--- config.mk ---
export PLATFORM = asap7
export DESIGN_NAME = mem_arbiter_flat
export DESIGN_NICKNAME = d
export VERILOG_FILES = /design/src/rtl/mem_arbiter_if.sv /design/src/rtl/mem_arbiter.sv /design/src/flat_wrapper.sv
export SDC_FILE = /design/constraint.sdc
export NUM_CORES = 1
export LEC_CHECK = 0
export BUFFER_PORTS_ARGS = -buffer_cell BUFx4_ASAP7_75t_R
export CORE_MARGIN = 1
export CORE_UTILIZATION = 40
export CORNER = BC
export DETAILED_ROUTE_END_ITERATION = 8
export HOLD_SLACK_MARGIN = 5.0
export PLACE_DENSITY = 0.69
export SLEW_MARGIN = 20
export SYNTH_ARGS = -nofsm -noshare
export SYNTH_HDL_FRONTEND = slang
export SYNTH_SLANG_ARGS = --single-unit
--- constraint.sdc ---
# times in ps, capacitances in fF
create_clock -name clk -period 210 [get_ports clk]
set_input_delay 10.5 -clock clk [delete_from_list [all_inputs] [get_ports clk]]
set_output_delay 10.5 -clock clk [all_outputs]
set_load 5 [all_outputs]
--- src/rtl/mem_arbiter_if.sv ---
// Bus bundle between the arbiter, its two requesters and the data memory.
interface mem_arbiter_if;
    logic        ifReq;
    logic [31:0] ifAddr;
    logic        ifAck;
    logic [31:0] ifData;
    logic        dReq;
    logic        dWe;
    logic [31:0] dAddr;
    logic [31:0] dWData;
    logic        dAck;
    logic [31:0] dRData;
    logic        dErr;
    logic        memRead;
    logic        memWrite;
    logic [31:0] memAddress;
    logic [31:0] memWriteData;
    logic [31:0] memReadData;

    modport slave (
        input  ifReq, ifAddr, dReq, dWe, dAddr, dWData, memReadData,
        output ifAck, ifData, dAck, dRData, dErr,
        output memRead, memWrite, memAddress, memWriteData
    );

    modport master (
        output ifReq, ifAddr, dReq, dWe, dAddr, dWData, memReadData,
        input  ifAck, ifData, dAck, dRData, dErr,
        input  memRead, memWrite, memAddress, memWriteData
    );
endinterface

--- src/rtl/mem_arbiter.sv ---
// Fetch / load-store arbiter in front of a single big-endian data memory.
module mem_arbiter #(
    parameter int unsigned ACCESS_CYCLES = 2,
    parameter int unsigned STARVE_LIMIT  = 4
) (
    input logic           clk,
    input logic           resetN,
    mem_arbiter_if.slave  bus
);
    localparam int CW = (ACCESS_CYCLES > 1) ? $clog2(ACCESS_CYCLES) : 1;
    localparam int SW = $clog2(STARVE_LIMIT + 1);
    localparam logic [CW-1:0] WAIT_LAST  = CW'(ACCESS_CYCLES - 1);
    localparam logic [SW-1:0] STARVE_MAX = SW'(STARVE_LIMIT);

    typedef enum logic [1:0] {IDLE, ACCESS, DONE} state_e;

    state_e        state_q;
    logic [CW-1:0] wait_q;
    logic [SW-1:0] starve_q;
    logic [SW-1:0] starve_d;
    logic          gnt_data_q;
    logic          we_q;
    logic          if_ack_q;
    logic [31:0]   if_data_q;
    logic          d_ack_q;
    logic [31:0]   d_rdata_q;
    logic          d_err_q;
    logic          rd_q;
    logic          wr_q;
    logic [31:0]   addr_q;
    logic [31:0]   wdata_q;
    logic          pick_data_d;
    logic          any_req_d;
    logic          misalign_d;

    always_comb begin
        any_req_d   = bus.dReq | bus.ifReq;
        misalign_d  = bus.dAddr[1:0] != 2'b00;
        pick_data_d = bus.dReq & ~(bus.ifReq & (starve_q == STARVE_MAX));
        starve_d    = starve_q;
        // fetch grants clear the count; data grants over a waiting fetch bump it
        if (any_req_d) begin
            if (!pick_data_d)
                starve_d = '0;
            else if (bus.ifReq && starve_q != STARVE_MAX)
                starve_d = starve_q + SW'(1);
        end
    end

    always_ff @(posedge clk) begin
        if (!resetN) begin
            state_q    <= IDLE;
            wait_q     <= '0;
            starve_q   <= '0;
            gnt_data_q <= 1'b0;
            we_q       <= 1'b0;
            if_ack_q   <= 1'b0;
            if_data_q  <= '0;
            d_ack_q    <= 1'b0;
            d_rdata_q  <= '0;
            d_err_q    <= 1'b0;
            rd_q       <= 1'b0;
            wr_q       <= 1'b0;
            addr_q     <= '0;
            wdata_q    <= '0;
        end else begin
            unique case (state_q)
                IDLE: begin
                    if (any_req_d) begin
                        starve_q   <= starve_d;
                        gnt_data_q <= pick_data_d;
                        if (pick_data_d && misalign_d) begin
                            d_ack_q <= 1'b1;
                            d_err_q <= 1'b1;
                            state_q <= DONE;
                        end else begin
                            we_q    <= pick_data_d & bus.dWe;
                            addr_q  <= pick_data_d ? bus.dAddr
                                                   : (bus.ifAddr & 32'hFFFF_FFFC);
                            wdata_q <= bus.dWData;
                            rd_q    <= ~(pick_data_d & bus.dWe);
                            wr_q    <= pick_data_d & bus.dWe;
                            wait_q  <= '0;
                            state_q <= ACCESS;
                        end
                    end
                end
                ACCESS: begin
                    if (wait_q == WAIT_LAST) begin
                        rd_q <= 1'b0;
                        wr_q <= 1'b0;
                        if (!we_q) begin
                            if (gnt_data_q)
                                d_rdata_q <= bus.memReadData;
                            else
                                if_data_q <= bus.memReadData;
                        end
                        if (gnt_data_q)
                            d_ack_q <= 1'b1;
                        else
                            if_ack_q <= 1'b1;
                        state_q <= DONE;
                    end else begin
                        wait_q <= wait_q + CW'(1);
                    end
                end
                DONE: begin
                    if_ack_q <= 1'b0;
                    d_ack_q  <= 1'b0;
                    d_err_q  <= 1'b0;
                    state_q  <= IDLE;
                end
                default: state_q <= IDLE;
            endcase
        end
    end

    assign bus.ifAck        = if_ack_q;
    assign bus.ifData       = if_data_q;
    assign bus.dAck         = d_ack_q;
    assign bus.dRData       = d_rdata_q;
    assign bus.dErr         = d_err_q;
    assign bus.memRead      = rd_q;
    assign bus.memWrite     = wr_q;
    assign bus.memAddress   = addr_q;
    assign bus.memWriteData = wdata_q;
endmodule
--- src/flat_wrapper.sv ---
// flat-port wrapper written by rule: the top's interface ports become plain ports
module mem_arbiter_flat 
#(
    parameter int unsigned ACCESS_CYCLES = 2,
    parameter int unsigned STARVE_LIMIT  = 4
)
  (clk, resetN, bus_ifReq, bus_ifAddr, bus_dReq, bus_dWe, bus_dAddr, bus_dWData, bus_memReadData, bus_ifAck, bus_ifData, bus_dAck, bus_dRData, bus_dErr, bus_memRead, bus_memWrite, bus_memAddress, bus_memWriteData);
  mem_arbiter_if bus_i ();
  input logic clk;
  input logic resetN;
  input wire logic [$bits(bus_i.ifReq)-1:0] bus_ifReq;
  input wire logic [$bits(bus_i.ifAddr)-1:0] bus_ifAddr;
  input wire logic [$bits(bus_i.dReq)-1:0] bus_dReq;
  input wire logic [$bits(bus_i.dWe)-1:0] bus_dWe;
  input wire logic [$bits(bus_i.dAddr)-1:0] bus_dAddr;
  input wire logic [$bits(bus_i.dWData)-1:0] bus_dWData;
  input wire logic [$bits(bus_i.memReadData)-1:0] bus_memReadData;
  output wire logic [$bits(bus_i.ifAck)-1:0] bus_ifAck;
  output wire logic [$bits(bus_i.ifData)-1:0] bus_ifData;
  output wire logic [$bits(bus_i.dAck)-1:0] bus_dAck;
  output wire logic [$bits(bus_i.dRData)-1:0] bus_dRData;
  output wire logic [$bits(bus_i.dErr)-1:0] bus_dErr;
  output wire logic [$bits(bus_i.memRead)-1:0] bus_memRead;
  output wire logic [$bits(bus_i.memWrite)-1:0] bus_memWrite;
  output wire logic [$bits(bus_i.memAddress)-1:0] bus_memAddress;
  output wire logic [$bits(bus_i.memWriteData)-1:0] bus_memWriteData;
  assign bus_i.ifReq = bus_ifReq;
  assign bus_i.ifAddr = bus_ifAddr;
  assign bus_i.dReq = bus_dReq;
  assign bus_i.dWe = bus_dWe;
  assign bus_i.dAddr = bus_dAddr;
  assign bus_i.dWData = bus_dWData;
  assign bus_i.memReadData = bus_memReadData;
  assign bus_ifAck = bus_i.ifAck;
  assign bus_ifData = bus_i.ifData;
  assign bus_dAck = bus_i.dAck;
  assign bus_dRData = bus_i.dRData;
  assign bus_dErr = bus_i.dErr;
  assign bus_memRead = bus_i.memRead;
  assign bus_memWrite = bus_i.memWrite;
  assign bus_memAddress = bus_i.memAddress;
  assign bus_memWriteData = bus_i.memWriteData;
  mem_arbiter #(.ACCESS_CYCLES(ACCESS_CYCLES), .STARVE_LIMIT(STARVE_LIMIT)) u_core (.clk(clk), .resetN(resetN), .bus(bus_i));
endmodule
==> reports/results.tsv, run 1 <==
metric	value	unit
status	complete, no violations	
H-tree levels	4	
CTS resizes	0	
Required @ worst endpoint	263	ps
CP startpoint kind	flop	
fin crit share	97.9	%
Core Rows	54	
slew margin rel.	53.8	%
Starting Density	41.0	%
drt pass-1 iters	3	
Worst Hold Launch	bus_dAddr[9]	
initial DRC count	147	
Tot Pwr	3.10	mW
first-pass GRT wire length	3.66	mm
hold depth	5	
final non-filler cell total	1395	
CTS max path bufs	2	
Synth Cell Area	88.7	um^2
placed insts	1045	
adder and majority gate portion of the synthesized area	0	%
HP Class	in2reg	
Worst Hold End	u_core.bus.memAddress[9]	
max cap viols	0	
xor/xnor share of the synthesized area	0	%
wire length on M2	930	um
Synth Area per Inst	0.126	um^2
largest family of logic cells by synthesized area	compound AO/OA/AOI/OAI gates	
Seq/Total Area, Yosys	46.4	%
post-synth top area share	46.4	%
clock tree from TritonCTS	done	
final setup vio count	0	
gr usage total	9.84	%
wire length on M4	285	um
largest net degree at the start of global routing	63	
fin nets	1407	
Final Slew Violations	0	
dpl hpwl	1.54	mm
RR Startpoint	u_core.state_q[1]	
GPL Wtd Cong	0.535	
drc violations	0	
Core Util, Final	67.5	%
Post-Syn Instances	706	
Worst Tran Pin Value	148	ps
compound-gate portion of the synthesized area	25.0	%
flop2flop setup slack	4	ps
R2R depth	6	
most frequent cells after synthesis	141 x DFFHQNx1, 138 x INVx1, 98 x OA211x2	
simple-gate portion of the synthesized area	16.6	%
DR WL/cell	1.75	um
largest fanout on the critical path	34	
FFs w/ async S/R, synth	0	%
vias per inst	6.03	
Syn. warnings	1	
synth top area cells	DFFHQNx1 46%, OA211x2 13%, OA21x2 7.6%	
CTS Sinks	141	
crit end category	flop	
Final TNS setup	0	ps
clock latency on the worst-skew pair	62	ps
count of different cell masters after synthesis	28	
DRT antenna net count	0	
IO buf count	263	
WL M3	1.11	mm
most frequent cell after synthesis	DFFHQNx1	
grt ovf	0	
Die X	16.9	um
cell taking the most area after synthesis	DFFHQNx1	
routed vias	8413	
Layout area overhead	64.7	%
skew final	3.88	ps
final wirelength	2.44	mm
f_max	4.86	GHz
synthesis-stage register bit count	141	
dominant synthesized flop cell	DFFHQNx1	
Critical Path AT	259	ps
unrepaired setup endpoints after global routing	false	
total die area	285	um^2
CTS root buffer	BUFx4	
num ports	266	
layout cell share with drive strength beyond 1	68.0	%
die height	16.9	um
terminus of the critical flop-to-flop path	u_core.bus.ifData[31]	
Synth Net Count	839	
Crit Path Category	reg2reg	
core area	217	um^2
PD cells	21200	nW/um^2
vias in the first global route	7710	
number of antenna repair diodes	0	
Worst VDD drop	7700	uV
CTS buffer count	17	
Static Leak	99.3	nW
min Tclk post-route	206	ps
Hold Fails Final Rpt	0	
Clock transition at path regs	13	ps
[sequential cells by signal, indices dropped and copies added (netlist names), 2 cells and up]
register,cells
u_core.state_q,2
u_core.bus.ifData,32
u_core.bus.memAddress,32
u_core.bus.dRData,32
u_core.bus.memWriteData,32
u_core.starve_q,3
[repair_timing]
item                      CTS  global route
hold endpoints to repair  135            47
setup buffers               0             0
hold buffers              219            99
[cells by family after synthesis]
logic type      after synthesis
simple gates                166
flops                       141
compound gates              205
buf+inv                     194
[worst max-delay path, stage by stage, from the launching register on]
cell and delay, ps:
DFFHQNx1 52, NAND2x1 18, OR4x2 39, BUFx6f 20, NAND2x1 16, OA211x2 21
BUFx2 13
[placed cells by master (no fill, tap or decap), drive strengths merged, types with 2 or more instances in the layout]
master,synthesis,routed
AND4,2,2
AO21,32,32
NAND2,73,73
BUF,54,625
AND2,35,35
CKINVDC,0,2
OA211,98,98
DFFHQN,141,141
NOR2,4,4
OR3,3,3
AO32,2,2
AND3,11,11
INV,140,148
OR2,34,34
OA21,66,66
OR4,2,2
AOI21,3,3
[area by class of cell]
cell class	count	area, um^2
Fill cell	996	70.4
Tap cell	108	3.15
Timing Repair Buffer	603	52.4
Clock inverter	10	1.49
Clock buffer	22	4.91
Inverter	140	6.15
Sequential cell	141	41.1
Multi-Input combinational cell	371	36.9
[worst max path at each step]
stage                       start                     endpoint  slack (ps)  cells past startpoint
2_1_floorplan  u_core.starve_q[1]    u_core.bus.memAddress[10]          23                      7
3_3_place_gp    u_core.state_q[1]  u_core.bus.memWriteData[30]          14                      6
3_5_place_dp    u_core.state_q[1]   u_core.bus.memWriteData[2]          11                      6
4_1_cts         u_core.state_q[1]        u_core.bus.ifData[16]          10                      6
5_1_grt         u_core.state_q[1]        u_core.bus.ifData[20]         0.7                      6
6_report        u_core.state_q[1]        u_core.bus.ifData[31]           4                      6
[through the flow]
step | hold WS (ps) | cell area, um^2 | setup WS [ps]
2_1_floorplan | 21.6 | 88.7 | 22.6
3_3_place_gp | 39.0 | 117 | 13.9
3_5_place_dp | 39.1 | 117 | 11.4
4_1_cts | -18.9 | 139 | 10.4
5_1_grt | 5.61 | 146 | 0.736
6_report | 8.35 | 146 | 4.39
[per-layer routing]
layer / part of all wire (%) / GRT usage, % / vias up
M5: 4.5 / 3.42 / 0
M2: 38 / 21.8 / 4321
M7: 0 / 0 / -
M4: 12 / 5.49 / 140
M3: 46 / 17.9 / 544
M1: - / - / 3408
M6: 0 / 0 / 0
[power by group]
part | switching (mW) | total (mW) | internal [mW]
clock | 0.473 | 1.17 | 0.700
sequential | 0.0268 | 1.14 | 1.12
combinational | 0.340 | 0.786 | 0.447
total | 0.840 | 3.10 | 2.26
Note: power is estimated with default switching activity, not from simulation.
==> inputs of run 2 (changes only) <==
--- a/config.mk
+++ b/config.mk
@@ -5,7 +5,7 @@
 export SDC_FILE = /design/constraint.sdc
 export NUM_CORES = 1
 export LEC_CHECK = 0
-export BUFFER_PORTS_ARGS = -buffer_cell BUFx4_ASAP7_75t_R
+export BUFFER_PORTS_ARGS = -buffer_cell BUFx2_ASAP7_75t_R
 export CORE_MARGIN = 1
 export CORE_UTILIZATION = 40
 export CORNER = BC
==> constraint.sdc (replaced) <==
# times in ps, capacitances in fF
create_clock -name clk -period 240 [get_ports clk]
set_input_delay 12 -clock clk [delete_from_list [all_inputs] [get_ports clk]]
set_output_delay 12 -clock clk [all_outputs]
set_load 5 [all_outputs]
==> run 2 against run 1 <==
Net effect:
- register-to-register slack improved by 9 ps
- hold slack worse by 0.94 ps
- first-iteration DRC count increased by 11%
- clock skew down 0.50 ps
- non-clock buffer count rose by 12
- global-route usage shrank 0.38 points
- fmax fell by 9.1%
- die area is the same
- power fell by 17%
- clock power shrank 20%
- count of clock-buffer cells in the layout shrank 2
- critical path depth rose by 1
- critical path type unchanged
- largest cell class unchanged
- largest power group is now registers
==> reports/results.tsv, run 2 (synthesis gave the netlist of run 1 again) <==
metric	value	unit
status	complete, no violations	
CP startpoint kind	flop	
GPL Wtd Cong	0.556	
Final TNS setup	0	ps
worst path bufs/invs	4	
H-tree levels	4	
commonest non-fill, non-tap cell in the layout	BUFx2	
Required @ worst endpoint	293	ps
Critical Path AT	279	ps
unrepaired setup endpoints after global routing	false	
Worst Tran Pin Value	100	ps
drc violations	0	
Top Family by Delay on Critical Path	compound AO/OA/AOI/OAI gates	
f_max	4.42	GHz
max cap viols	0	
most frequent cells in the layout	595 x BUFx2, 141 x DFFHQNx1, 138 x INVx1, 98 x OA211x2, 73 x NAND2x1	
wire length on M4	309	um
largest net degree at the start of global routing	56	
fin crit share	94.3	%
Starting Density	41.0	%
initial DRC count	163	
crit end category	flop	
area post-placement	109	um^2
die height	16.9	um
wire length on M2	883	um
Place WS	27.1	ps
CP max stage delay	47	ps
CP cell instances	INVx1 -> OA31x2 -> AO21x2 -> BUFx6f -> BUFx6f -> OA21x2 -> BUFx2	
fin nets	1419	
Static Leak	90.6	nW
DRT antenna net count	0	
Final Instance Area	139	um^2
CTS buffer count	17	
number of antenna repair diodes	0	
final worst setup slack	13.7	ps
CTS root buffer	BUFx4	
first-pass GRT wire length	3.55	mm
largest fanout on the critical path	19	
num ports	266	
core area	217	um^2
Die X	16.9	um
dpl hpwl	1.48	mm
layout cell share with drive strength beyond 1	68.3	%
skew final	3.39	ps
CTS resizes	0	
DR WL/cell	1.71	um
number of post-CTS setup repair buffers	0	
most frequent CP cell	BUFx6f	
grt ovf	0	
CTS max path bufs	2	
min Tclk post-route	226	ps
total die area	285	um^2
slew margin rel.	68.7	%
IO buf count	263	
drt pass-1 iters	3	
uppermost layer routed	M5	
routed vias	8495	
vias in the first global route	7544	
Hold Fails Final Rpt	0	
Final Slew Violations	0	
final setup vio count	0	
HP Class	in2reg	
clock latency on the worst-skew pair	61	ps
Worst VDD drop	5310	uV
Layout area overhead	56.6	%
CTS Sinks	141	
Core Rows	54	
clock tree from TritonCTS	done	
Clock transition at path regs	14	ps
PD cells	18500	nW/um^2
cell at the slowest stage of the critical path	DFFHQNx1	
Crit Path Category	reg2reg	
hold_ws	7.41	ps
final wirelength	2.40	mm
gr usage total	9.46	%
WL M3	1.09	mm
vias per inst	6.04	
run 2: final cells by class:
| cell class | instances | area (um^2) |
|---|---|---|
| Fill cell | 1050 | 77.6 |
| Multi-Input combinational cell | 371 | 36.9 |
| Clock inverter | 12 | 1.63 |
| Sequential cell | 141 | 41.1 |
| Tap cell | 108 | 3.15 |
| Clock buffer | 20 | 4.16 |
| Inverter | 140 | 6.15 |
| Timing Repair Buffer | 615 | 45.8 |
run 2: worst reg2reg max path: cells and delay by family, from the launching register on:
family	cells	stage delay (ps)
flops	1	47
compound gates	3	91
buf+inv	4	81
run 2: final timing paths:
path / slack [ps] / end / cells past startpoint / startpoint
setup reg to reg: 14 / u_core.bus.memAddress[27] / 7 / u_core.starve_q[1]
hold reg to reg: 41 / u_core.bus.memAddress[0] / 2 / u_core.bus.memAddress[0]
setup / recovery: 14 / u_core.bus.memAddress[27] / 7 / u_core.starve_q[1]
hold / removal: 7 / u_core.bus.ifData[2] / 5 / bus_memReadData[2]
run 2: where the power goes:
group	total (mW)	internal, mW	switching (mW)
sequential	1.00	0.978	0.0227
combinational	0.633	0.333	0.300
clock	0.935	0.524	0.411
total	2.57	1.84	0.734
run 2: metrics by stage:
step	instances	total power, mW	util, %
floorplan	706	1.39	-
global placement	1043	1.53	50.3
detailed placement	1043	1.53	50.3
CTS	1291	2.53	60.3
global route	1407	2.63	64.2
finish	1407	2.57	64.2
run 2: repair_timing:
item | 4_1_cts | 5_1_grt
hold buffers | 216 | 116
endpoints found under the hold margin | 136 | 58
endpoints found under the setup margin | 0 | 0
run 2: layer usage:
| metal | global-route usage (%) | up-vias |
|---|---|---|
| M1 | - | 3432 |
| M2 | 21.1 | 4335 |
| M3 | 17.0 | 590 |
| M4 | 5.05 | 138 |
| M5 | 3.62 | 0 |
| M6 | 0 | 0 |
| M7 | 0 | - |
==> inputs of run 3 (changes only) <==
==> constraint.sdc (replaced) <==
# times in ps, capacitances in fF
create_clock -name clk -period 245 [get_ports clk]
set_input_delay 12.25 -clock clk [delete_from_list [all_inputs] [get_ports clk]]
set_output_delay 12.25 -clock clk [all_outputs]
set_load 5 [all_outputs]
==> run 3 against run 2 <==
Net effect:
- sequential power about the same
- hold slack improved by 0.27 ps
- utilization down 0.094 points
- global-route usage about the same
- final cell count decreased by 0.14%
- clock power shrank 2%
- fmax about the same
- wire length fell by 0.75%
- power decreased by 2.2%
- die area unchanged
- non-clock buffer count decreased by 2
- cell area decreased by 0.15%
- largest power group unchanged
==> reports/results.tsv, run 3 (synthesis gave the netlist of run 1 again) <==
metric	value	unit
vias in the first global route	7526	
area post-placement	109	um^2
max cap viols	0	
num ports	266	
Psw	717	uW
drt pass-1 iters	4	
final setup vio count	0	
Tot Pwr	2.51	mW
clock latency on the worst-skew pair	62	ps
RR Startpoint	u_core.starve_q[1]	
crit path capture	u_core.bus.memAddress[9]	
HP Class	in2reg	
CP startpoint kind	flop	
layout cell share with drive strength beyond 1	68.2	%
Clock transition at path regs	12	ps
grt ovf	0	
most frequent CP cell	OA21x2	
Final Slew Violations	0	
fin crit share	92.3	%
Core Util, Final	64.1	%
Layout area overhead	56.4	%
largest net degree at the start of global routing	54	
CTS max path bufs	2	
Core Rows	54	
CTS Sinks	141	
Die X	16.9	um
DR WL/cell	1.70	um
CTS root buffer	BUFx4	
area of the multi-input gates	36.9	um^2
placed insts	1043	
largest fanout on the critical path	39	
Reg power frac	39.0	%
worst path bufs/invs	4	
routed vias	8369	
Worst Setup SP	u_core.starve_q[1]	
Critical Path AT	279	ps
Worst VDD drop	5780	uV
Clk network pwr share	36.5	%
commonest non-fill, non-tap cell in the layout	BUFx2	
Final Instance Area	139	um^2
core area	217	um^2
Worst Tran Pin Value	93.6	ps
slew margin rel.	70.7	%
switching portion of total power	28.5	%
flop2flop setup slack	19	ps
DRT antenna net count	0	
PD cells	18100	nW/um^2
H-tree levels	4	
crit end category	flop	
final wirelength	2.39	mm
Final TNS setup	0	ps
terminus of the critical flop-to-flop path	u_core.bus.memAddress[9]	
Place WS	25.4	ps
IO buf count	263	
first-pass GRT wire length	3.53	mm
Required @ worst endpoint	297	ps
min Tclk post-route	226	ps
hold depth	5	
initial DRC count	149	
Crit Path Category	reg2reg	
R2R depth	8	
gr usage total	9.48	%
hold_ws	7.68	ps
status	complete, no violations	
final non-filler cell total	1405	
GPL Wtd Cong	0.559	
drc violations	0	
fin nets	1417	
skew final	3.96	ps
die height	16.9	um
P_int	1.79	mW
CP max stage delay	49	ps
unrepaired setup endpoints after global routing	false	
Comb pwr share	24.4	%
number of antenna repair diodes	0	
f_max	4.42	GHz
most frequent cells in the layout	593 x BUFx2, 141 x DFFHQNx1, 138 x INVx1, 98 x OA211x2, 73 x NAND2x1	
Top Family by Delay on Critical Path	buffers and inverters	
CP cell instances	INVx1 -> OA31x2 -> BUFx6f -> AOI21x1 -> BUFx3 -> OA21x2 -> OA21x2 -> BUFx2	
cell at the slowest stage of the critical path	DFFHQNx1	
FF+latch area	41.1	um^2
total die area	285	um^2
Hold Fails Final Rpt	0	
CTS resizes	0	
Starting Density	41.0	%
clock tree from TritonCTS	done	
Static Leak	90.6	nW
Levels on crit path	8	
final worst setup slack	18.9	ps
CTS buffer count	17	
vias per inst	5.96	
dpl hpwl	1.47	mm
filler cell count	1065	
==> run 3: power groups by stage <==
stage	clock [mW]	combinational (mW)	sequential, mW
2_1_floorplan	0	0.360	1.00
3_3_place_gp	0	0.485	1.01
3_5_place_dp	0	0.486	1.01
4_1_cts	0.924	0.567	0.981
5_1_grt	0.956	0.638	0.983
6_report	0.917	0.614	0.981
==> run 3: per-layer routing <==
| layer | share of wire (%) | GRT usage (%) | wire, um | vias up |
|---|---|---|---|---|
| M4 | 13 | 5.48 | 306 | 122 |
| M6 | 0 | 0 | 0 | 0 |
| M2 | 37 | 21.0 | 887 | 4261 |
| M3 | 45 | 17.2 | 1080 | 558 |
| M7 | 0 | 0 | 0 | - |
| M1 | - | - | - | 3428 |
| M5 | 4.4 | 3.24 | 106 | 0 |
==> run 3: worst min-delay path by stage <==
| stage | startpoint | endpoint | slack [ps] |
|---|---|---|---|
| 2_1_floorplan | bus_memReadData[0] | u_core.bus.dRData[0] | 23 |
| 3_3_place_gp | bus_memReadData[8] | u_core.bus.dRData[8] | 36 |
| 3_5_place_dp | bus_memReadData[0] | u_core.bus.dRData[0] | 36 |
| 4_1_cts | bus_ifAddr[5] | u_core.bus.memAddress[5] | -22 |
| 5_1_grt | bus_dAddr[1] | u_core.bus.dErr | 5 |
| 6_report | bus_dAddr[1] | u_core.bus.dAck | 8 |
==> run 3: layout make-up <==
cell class | instances | share of cell area [%]
timing repair buffer | 613 | 32.8
tap | 108 | 2.27
inverter | 140 | 4.44
sequential | 141 | 29.6
clock buffer | 20 | 3.00
multi-input combinational | 371 | 26.6
clock inverter | 12 | 1.18
==> run 3: worst reg2reg max path, stage delays in order, from the launching register on <==
cell and delay [ps]:
DFFHQNx1 49, INVx1 16, OA31x2 21, BUFx6f 20
AOI21x1 17, BUFx3 33, OA21x2 36, OA21x2 15
BUFx2 12
==> run 3: repair_timing <==
item                      CTS  global route
hold endpoints to repair  135            55
hold buffers              218           112
setup buffers               0             0
